**src/rtl/fetch_ctrl.sv**
```systemverilog
// rtl/fetch_ctrl.sv - five-stage pipeline fetch sequencer with one-entry IF/ID slot and skid buffer
//
// Ports:
//   clk, rst                      clock, asynchronous active-high reset
//   pc                            current PC register value
//   pc_en, next_pc                PC register load enable / load value
//   imem_req, imem_addr           instruction memory request and address
//   imem_ack, imem_rdata          instruction memory response and data
//   id_stall                      ID stage cannot take the IF/ID slot
//   redir_valid, redir_target     branch/jump redirect from EX
//   exc_valid, exc_vector         exception redirect (wins over redir)
//   if_valid, if_pc, if_instr     IF/ID slot contents

module fetch_ctrl #(
    parameter int          WIDTH   = 32,
    parameter int unsigned PC_STEP = 4
) (
    input  logic             clk,
    input  logic             rst,
    input  logic [WIDTH-1:0] pc,
    output logic             pc_en,
    output logic [WIDTH-1:0] next_pc,
    output logic             imem_req,
    output logic [WIDTH-1:0] imem_addr,
    input  logic             imem_ack,
    input  logic [WIDTH-1:0] imem_rdata,
    input  logic             id_stall,
    input  logic             redir_valid,
    input  logic [WIDTH-1:0] redir_target,
    input  logic             exc_valid,
    input  logic [WIDTH-1:0] exc_vector,
    output logic             if_valid,
    output logic [WIDTH-1:0] if_pc,
    output logic [WIDTH-1:0] if_instr
);

    localparam logic [WIDTH-1:0] STEP = WIDTH'(PC_STEP);

    typedef enum logic [1:0] {
        ST_BOOT,
        ST_FETCH,
        ST_HOLD,
        ST_DROP
    } state_t;

    state_t           state_q, state_d;
    logic             if_valid_q, if_valid_d;
    logic [WIDTH-1:0] if_pc_q, if_pc_d;
    logic [WIDTH-1:0] if_instr_q, if_instr_d;
    logic             buf_valid_q, buf_valid_d;
    logic [WIDTH-1:0] buf_pc_q, buf_pc_d;
    logic [WIDTH-1:0] buf_instr_q, buf_instr_d;
    logic [WIDTH-1:0] addr_q, addr_d;

    logic             redirect;
    logic [WIDTH-1:0] target;
    logic             accept;
    logic             src_valid;
    logic [WIDTH-1:0] src_pc;
    logic [WIDTH-1:0] src_instr;

    always_comb begin
        redirect    = exc_valid | redir_valid;
        target      = exc_valid ? exc_vector : redir_target;
        accept      = !if_valid_q | !id_stall;

        state_d     = state_q;
        pc_en       = 1'b0;
        next_pc     = pc + STEP;
        imem_req    = 1'b0;
        imem_addr   = pc;
        addr_d      = addr_q;
        if_valid_d  = if_valid_q;
        if_pc_d     = if_pc_q;
        if_instr_d  = if_instr_q;
        buf_valid_d = buf_valid_q;
        buf_pc_d    = buf_pc_q;
        buf_instr_d = buf_instr_q;
        src_valid   = 1'b0;
        src_pc      = pc;
        src_instr   = imem_rdata;

        case (state_q)
            ST_BOOT: begin
                // pc resets to -STEP so this increment lands the first fetch at 0
                pc_en   = 1'b1;
                state_d = ST_FETCH;
            end

            ST_FETCH: begin
                imem_req  = 1'b1;
                imem_addr = pc;
                addr_d    = pc;
                if (redirect) begin
                    pc_en   = 1'b1;
                    next_pc = target;
                    // without an ack the old request must stay on the bus until it completes
                    state_d = imem_ack ? ST_FETCH : ST_DROP;
                end else if (imem_ack) begin
                    pc_en = 1'b1;
                    if (accept) begin
                        src_valid = 1'b1;
                        src_pc    = pc;
                        src_instr = imem_rdata;
                    end else begin
                        buf_valid_d = 1'b1;
                        buf_pc_d    = pc;
                        buf_instr_d = imem_rdata;
                        state_d     = ST_HOLD;
                    end
                end
            end

            ST_HOLD: begin
                if (redirect) begin
                    pc_en   = 1'b1;
                    next_pc = target;
                    state_d = ST_FETCH;
                end else if (accept) begin
                    src_valid   = 1'b1;
                    src_pc      = buf_pc_q;
                    src_instr   = buf_instr_q;
                    buf_valid_d = 1'b0;
                    state_d     = ST_FETCH;
                end
            end

            ST_DROP: begin
                // replay the abandoned address; its data is thrown away on ack
                imem_req  = 1'b1;
                imem_addr = addr_q;
                if (redirect) begin
                    pc_en   = 1'b1;
                    next_pc = target;
                end
                if (imem_ack) begin
                    state_d = ST_FETCH;
                end
            end

            default: begin
                state_d = ST_BOOT;
            end
        endcase

        if (state_q != ST_BOOT && redirect) begin
            if_valid_d  = 1'b0;
            buf_valid_d = 1'b0;
        end else if (accept) begin
            if_valid_d = src_valid;
            if (src_valid) begin
                if_pc_d    = src_pc;
                if_instr_d = src_instr;
            end
        end
    end

    always_ff @(posedge clk or posedge rst) begin
        if (rst) begin
            state_q     <= ST_BOOT;
            if_valid_q  <= 1'b0;
            if_pc_q     <= '0;
            if_instr_q  <= '0;
            buf_valid_q <= 1'b0;
            buf_pc_q    <= '0;
            buf_instr_q <= '0;
            addr_q      <= '0;
        end else begin
            state_q     <= state_d;
            if_valid_q  <= if_valid_d;
            if_pc_q     <= if_pc_d;
            if_instr_q  <= if_instr_d;
            buf_valid_q <= buf_valid_d;
            buf_pc_q    <= buf_pc_d;
            buf_instr_q <= buf_instr_d;
            addr_q      <= addr_d;
        end
    end

    assign if_valid = if_valid_q;
    assign if_pc    = if_pc_q;
    assign if_instr = if_instr_q;

endmodule

```
**config.mk**
```make
export PLATFORM = asap7
export DESIGN_NAME = fetch_ctrl
export DESIGN_NICKNAME = d
export VERILOG_FILES = /design/src/rtl/fetch_ctrl.sv
export SDC_FILE = /design/constraint.sdc
export NUM_CORES = 1
export LEC_CHECK = 0
export BUFFER_PORTS_ARGS = -buffer_cell BUFx2_ASAP7_75t_R
export CAP_MARGIN = 0
export CORE_MARGIN = 1
export CORE_UTILIZATION = 59
export CORNER = TC
export CTS_CLUSTER_DIAMETER = 25
export CTS_CLUSTER_SIZE = 12
export DETAILED_ROUTE_END_ITERATION = 16
export GPL_TIMING_DRIVEN = 1
export PLACE_DENSITY = 0.95
export SYNTH_ARGS = -nofsm -noshare
export SYNTH_HDL_FRONTEND = slang
export SYNTH_SLANG_ARGS = --single-unit
```
**constraint.sdc**
```tcl
# times in ps, capacitances in fF
create_clock -name clk -period 1540 [get_ports clk]
set_input_delay 231 -clock clk [delete_from_list [all_inputs] [get_ports clk]]
set_output_delay 231 -clock clk [all_outputs]
set_load 0.5 [all_outputs]
```
[Word level (Yosys, flattened, before mapping)]
Index checks and enable logic that the tools add are counted.
W data, S select, Z words.
Operators by class
  add/subtract/negate cells: 1
  eq/ne operators: 7
  reduce and logical (&&, ||, !) cells: 12
  bitwise logic cells: 4
  mux-type cells: 30
Operator list (number)
  $mux W32: 10
  $add A32 B3 Y32 const B: 1
  $mux W2: 7
  $mux W1: 10
  $ne A3 B3 Y1 const B: 3
  $pmux W2 S4: 1
  $reduce_and A3 Y1: 2
  $eq A2 B2 Y1 const B: 2
  $reduce_and A4 Y1: 1
  $reduce_bool A2 Y1: 2
  $reduce_or A2 Y1: 2
  $pmux W1 S3: 1
  $reduce_or A3 Y1: 1
  $eq A2 B1 Y1 const B: 1
  $logic_not A1 Y1: 2
  $logic_not A2 Y1: 1
  $ne A2 B2 Y1 const B: 1
  $not A1 Y1: 2
  $or A1 B1 Y1: 2
  $pmux W1 S2: 1
  $logic_and A1 B1 Y1: 1
Word-level totals
  bits of input ports: 134
  register bits: 163

[Logic depth before layout (Yosys ltp)]
Gate-level depths: netlist of the first run.
  word-level depth: 8
  mapped depth: 8
  depth with buffers taken out: 5

[Least setup slack after synthesis of the first run]
OpenSTA, ideal clock, no wires.
  path type: input to output
  from: input port pc[14]
  to: output port next_pc[19]
  setup slack: 880.2 ps
  data required time: 1309.0 ps
  arrival time: 428.8 ps
  path buffers: 1
  stages: 6
  path through: BUFx3 > AND4x1 > AND5x1 > AND4x1 > XNOR2x2 > AOI21x1
Between the ends
  word-level cells in the longest chain between the ends: 3
RTL lines
  start: declaration: line 20  | input logic [WIDTH-1:0] pc,
  $add A32 B3 Y32 *: line 69  | next_pc = pc + STEP;
  $mux W32: line 94, 115, 132
  $mux W32 *
  end: declaration: line 22  | output logic [WIDTH-1:0] next_pc,
Every way passes the cells marked *; elsewhere a longest branch is shown, timed or not.

[Final worst setup path of the first run]
  from: input port pc[2]
  to: output port next_pc[29]
Same word-level chain as after synthesis.

==> results of run 1 <==
==> metal layers <==
| metal | GRT usage | vias to the layer above |
|---|---|---|
| M1 | - | 3871 |
| M2 | 0.283 | 5696 |
| M3 | 0.234 | 935 |
| M4 | 0.0602 | 130 |
| M5 | 0.0298 | 4 |
| M6 | 0 | 0 |
| M7 | 0 | - |
==> metrics by stage <==
| step | power (mW) | setup slack, ps | cells |
|---|---|---|---|
| after global routing | 0.358 | 808 | 1484 |
| final | 0.348 | 816 | 1484 |
| after global placement | 0.241 | 823 | 1453 |
| after floorplan | 0.209 | 866 | 1155 |
| after detailed placement | 0.243 | 819 | 1453 |
| after CTS | 0.349 | 818 | 1484 |
==> placed cells by master, fill, tap and decap left out <==
cell type and n:
AND2x2 27, AND3x1 11, AND4x1 15, AND4x2 2
AND5x1 6, AND5x2 2, AO21x1 57, AO21x2 1
AOI21x1 84, BUFx10 19, BUFx2 265, BUFx3 8
BUFx4 1, BUFx6f 1, BUFx8 1, DFFASRHQNx1 163
INVx1 87, INVx2 1, INVx3 3, INVx4 3
INVx5 4, INVx6 1, NAND2x1 186, NOR2x1 35
OA211x2 85, OA21x2 102, OAI21x1 3, OR2x2 4
OR3x1 3, OR4x1 2, TIEHIx1 163, XNOR2x1 1
XNOR2x2 18, XOR2x1 1, XOR2x2 7
==> path summary, 6_finish.rpt <==
kind                       startpoint  slack, ps  cells after the start            to
setup / recovery                pc[2]        816                      7   next_pc[29]
hold reg to reg              if_pc[9]         57                      1      if_pc[9]
setup reg to reg           state_q[0]       1089                      7  buf_pc_q[20]
max in group asynchronous         rst       1120                      3  if_instr[31]
min in group asynchronous         rst        180                      2  if_instr[15]
hold / removal               if_pc[9]         57                      1      if_pc[9]
==> state kept, by name, indices dropped and copies added, names as in the netlist <==
| register | count |
|---|---|
| addr_q | 32 |
| buf_instr_q | 32 |
| buf_pc_q | 32 |
| if_instr | 32 |
| if_pc | 32 |
| state_q | 2 |
| if_valid | 1 |
==> power by group <==
group	total, mW	switching [mW]	internal, mW
registers	0.153	0.0149	0.138
clock network	0.108	0.0487	0.0593
logic	0.0867	0.0398	0.0468
total	0.348	0.103	0.244
==> worst reg2reg max path: stages, from the launching register on <==
cell and delay [ps]:
DFFASRHQNx1 88, INVx3 26, NAND2x1 12, BUFx3 65, OR4x1 67, BUFx3 64
NAND2x1 80, OA21x2 28
==> final cells by class <==
type	instances	share of cell area
clock buffer	22	0.0252
clock inverter	9	0.00504
inverter	90	0.0240
multi-input combinational	652	0.396
sequential	163	0.368
tap	112	0.0195
tie	163	0.0425
timing repair buffer	273	0.120
==> cells by family (layout without fill, tap and decap cells) <==
group / count (synthesis) / in the layout / share of synthesized area
AOI/OAI and AO/OA: 332 / 332 / 0.255
buffers and inverters: 177 / 394 / 0.0785
other: 1 / 163 / 0.000314
DFF: 163 / 163 / 0.444
and+or+nand+nor: 293 / 293 / 0.191
xor gates and xnor gates: 27 / 27 / 0.0313
==> flow_metrics.tcl, run 1 <==
set metrics [dict create \
    leakagePower_nw 125 \
    ff_latch_area_um2 61.8 \
    startpoint_type "input port" \
    cp_data_required_time_ps 1309 \
    netlist_instances 993 \
    finalMaxSlewViolations 0 \
    ys_ff_latch 163 \
    tightest_slew_ps 256 \
    ant_nets 0 \
    fin_worst_skew_ps 5.73 \
    synth_flop_cell "DFFASRHQNx1" \
    clk_latency_ps 84 \
    die_area_um2 301 \
    holdWs_ps 57.1 \
    viasPerCell 7.17 \
    m4WireLength_um 534 \
    grt_max_degree 91 \
    maxCapViolCount 0 \
    ios 265 \
    end_kind "primary output" \
    fp.dieW_um 17.4 \
    synth_area_per_cell_um2 0.140 \
    hold_viol 0 \
    synth_top_area_share 0.444 \
    rsz0062_at_grt "false" \
    final_cell_area_um2 168 \
    antennaDiodeCount 0 \
    initial_utilization 0.602 \
    htreeDepth 4 \
    post_drt_wl_per_cell_um 2.07 \
    cts_root_buf "BUFx4" \
    setup_viol 0 \
    critical_path_class "in2out" \
    port_buffers 264 \
    cts_resized 0 \
    peakVddDrop_mv 0.895 \
    grt_overflow 0 \
    synth_top_cells_by_area "DFFASRHQNx1, NAND2x1, OA21x2" \
    period_needed_ps 724 \
    wl_m2_um 990 \
    cp_slowest_cell "AND3x1" \
    powerDensity_nw_per_um2 2070 \
    fin_tns_setup_ps 0 \
    crit_buf_inv 2 \
    synth-async-reset-ratio 1.00 \
    drt-pass1-iter-count 4 \
    clkSinkCount 163 \
    num_vias 10636 \
    clock.fmax_ghz 1.38 \
    yosysTopAreaCell "DFFASRHQNx1" \
    critPathArrivalTime_ps 493 \
    multi_input_area_um2 66.4 \
    place_congestion 0.564 \
    cts_hold_buf 0 \
    synth_warnings 1 \
    rows 56 \
    synth_common_cells "NAND2x1, DFFASRHQNx1, OA21x2" \
    synth_cell_types 29 \
    post_dp_cell_area_um2 163 \
    status "finished clean" \
    syn2layout_area_growth_pct 20.6 \
    n_fill_cell 1135 \
    syn_area_um2 139 \
    wl_um 3070 \
    nNetsFinal 1494 \
    cts_setup_buffers 0 \
    drive_gt1_frac 0.405 \
    slew_headroom 0.200 \
    cp_max_fo 9 \
    synth_seq_area_share 0.444 \
    post-route-drc-count 0 \
    synth.most_common_cell "NAND2x1" \
    m3_length_um 1450 \
    slowest_delay_ps 57 \
    place_hpwl_um 2230 \
    grt_use_total 0.122 \
    core_area_um2 231 \
    crit_family "simple AND/OR/NAND/NOR gates" \
    clk_path_buf_depth 2 \
    worstHoldPathType "reg2reg" \
    finalCritPeriodShare 0.470 \
    grt_pass1_wl_um 4860 \
    utilization 0.726 \
    grt_pass1_vias 9624 \
    die_y_um 17.4 \
    cts_tree "built" \
    clk_pin_slew_ps 17 \
    first_iter_violations 239 \
    cts_made_buffers 17 \
    worstPathCellList "BUFx2 -> AND3x1 -> AND3x1 -> AND5x1 -> XNOR2x2 -> AOI21x1 -> BUFx2" \
]
No activity file was read; power rests on OpenSTA's default activity.
==> run 2: changes to the inputs <==
--- a/config.mk
+++ b/config.mk
@@ -8,13 +8,13 @@
 export BUFFER_PORTS_ARGS = -buffer_cell BUFx2_ASAP7_75t_R
 export CAP_MARGIN = 0
 export CORE_MARGIN = 1
-export CORE_UTILIZATION = 59
+export CORE_UTILIZATION = 55
 export CORNER = TC
 export CTS_CLUSTER_DIAMETER = 25
 export CTS_CLUSTER_SIZE = 12
 export DETAILED_ROUTE_END_ITERATION = 16
 export GPL_TIMING_DRIVEN = 1
-export PLACE_DENSITY = 0.95
+export PLACE_DENSITY = 0.93
 export SYNTH_ARGS = -nofsm -noshare
 export SYNTH_HDL_FRONTEND = slang
 export SYNTH_SLANG_ARGS = --single-unit
==> constraint.sdc (replaced) <==
# times in ps, capacitances in fF
create_clock -name clk -period 733 [get_ports clk]
set_input_delay 109.95 -clock clk [delete_from_list [all_inputs] [get_ports clk]]
set_output_delay 109.95 -clock clk [all_outputs]
set_load 0.5 [all_outputs]
==> flow_metrics.tcl, run 2 (synthesis gave the netlist of run 1 again) <==
set metrics [dict create \
    tightest_slew_ps 272 \
    core_area_um2 249 \
    finalCritPeriodShare 0.708 \
    grt_overflow 0 \
    cts_made_buffers 17 \
    setup_viol 0 \
    wl_um 3060 \
    cp_max_fo 34 \
    fin_tns_setup_ps 0 \
    power_switching_mw 0.218 \
    antennaDiodeCount 0 \
    utilization 0.675 \
    wl_m2_um 1030 \
    ios 265 \
    p_int_mw 0.503 \
    place_congestion 0.566 \
    hold_viol 0 \
    post_drt_wl_per_cell_um 2.06 \
    top_layer "M5" \
    worst_slack_ps 214 \
    place_hpwl_um 2220 \
    startpoint_type "flip-flop" \
    cts_setup_buffers 0 \
    post_dp_cell_area_um2 163 \
    drt-pass1-iter-count 4 \
    critPathArrivalTime_ps 409 \
    final_cell_mix "BUFx2, NAND2x1, DFFASRHQNx1, TIEHIx1, OA21x2" \
    final_common_cell "BUFx2" \
    powerDensity_nw_per_um2 4300 \
    cp_data_required_time_ps 623 \
    grt_max_degree 94 \
    fin_worst_skew_ps 6.18 \
    rsz0062_at_grt "false" \
    nNetsFinal 1495 \
    cts_hold_buf 0 \
    syn2layout_area_growth_pct 20.5 \
    htreeDepth 4 \
    clk_latency_ps 84 \
    ant_nets 0 \
    rows 58 \
    clock.fmax_ghz 1.93 \
    hold_path_depth 2 \
    viasPerCell 7.10 \
    grt_pass1_vias 9640 \
    finalMaxSlewViolations 0 \
    port_buffers 264 \
    period_needed_ps 519 \
    p_clk_frac 0.304 \
    reg2reg_depth 5 \
    num_vias 10571 \
    switching_share 0.303 \
    peakVddDrop_mv 2.37 \
    first_iter_violations 226 \
    die_y_um 17.9 \
    dp.cells 1458 \
    die_area_um2 321 \
    clk_path_buf_depth 2 \
    power_frac_seq 0.445 \
    pre_cts_ws_ps 255 \
    worstHoldPathType "in2reg" \
    leakagePower_nw 125 \
    grt_use_total 0.115 \
    instances_no_fill 1489 \
    initial_utilization 0.560 \
    post-route-drc-count 0 \
    end_kind "primary output" \
    status "finished clean" \
    slew_headroom 0.149 \
    cts_resized 0 \
    drive_gt1_frac 0.405 \
    critical_path_class "reg2out" \
    p_comb_frac 0.251 \
    final_cell_area_um2 168 \
    cts_tree "built" \
    clk_pin_slew_ps 17 \
    maxCapViolCount 0 \
    clkSinkCount 163 \
    m3_length_um 1390 \
    grt_pass1_wl_um 4880 \
    fp.dieW_um 17.9 \
    cts_root_buf "BUFx4" \
    m4WireLength_um 525 \
]
==> run 2: changes by cell type in the layout (fill, tap and decap cells not counted) <==
cell,delta
INVx4,+1
BUFx3,+1
BUFx2,+1
BUFx10,-2
INVx6,+2
INVx5,-3
INVx3,+1
==> run 2: power groups by stage <==
stage,registers [mW],clock network [mW],logic [mW]
after floorplan,0.325,0,0.115
after global placement,0.326,0,0.179
after detailed placement,0.327,0,0.182
after CTS,0.322,0.221,0.182
after global routing,0.324,0.229,0.192
final,0.322,0.219,0.181
==> run 2: critical path, stage by stage, from the launching register on <==
cell	delay [ps]
DFFASRHQNx1	87
OR2x2	81
BUFx3	76
NOR2x1	23
AO21x1	26
BUFx2	19
==> run 2: layout make-up <==
type | count | area [um^2]
clock inverter | 10 | 0.933
fill | 1241 | 80.8
inverter | 90 | 4.02
multi-input combinational | 652 | 66.4
sequential | 163 | 61.8
clock buffer | 21 | 3.89
tie | 163 | 7.13
tap | 116 | 3.38
timing repair buffer | 274 | 20.2
==> run 2: stage by stage <==
| stage | total power [mW] | hold WS (ps) |
|---|---|---|
| 2_1_floorplan | 0.440 | 56.0 |
| 3_3_place_gp | 0.506 | 57.7 |
| 3_5_place_dp | 0.509 | 58.1 |
| 4_1_cts | 0.725 | 45.9 |
| 5_1_grt | 0.745 | 44.3 |
| 6_report | 0.722 | 49.9 |
==> run 2: worst paths after layout <==
| kind | startpoint | endpoint | slack [ps] |
|---|---|---|---|
| worst max-delay path | state_q[0] | imem_addr[22] | 214 |
| worst min-delay path | imem_rdata[26] | buf_instr_q[26] | 50 |
| worst max register to register | state_q[0] | if_instr[28] | 354 |
| worst min register to register | if_instr[4] | if_instr[4] | 57 |
| max in group asynchronous | rst | if_pc[15] | 525 |
| min in group asynchronous | rst | buf_instr_q[25] | 50 |
==> run 2: layer usage <==
layer  global-route usage  vias up
M2                  0.273     5689
M3                  0.212      892
M6                      0        0
M1                      -     3873
M7                      0        -
M4                 0.0578      117
M5                 0.0297        0
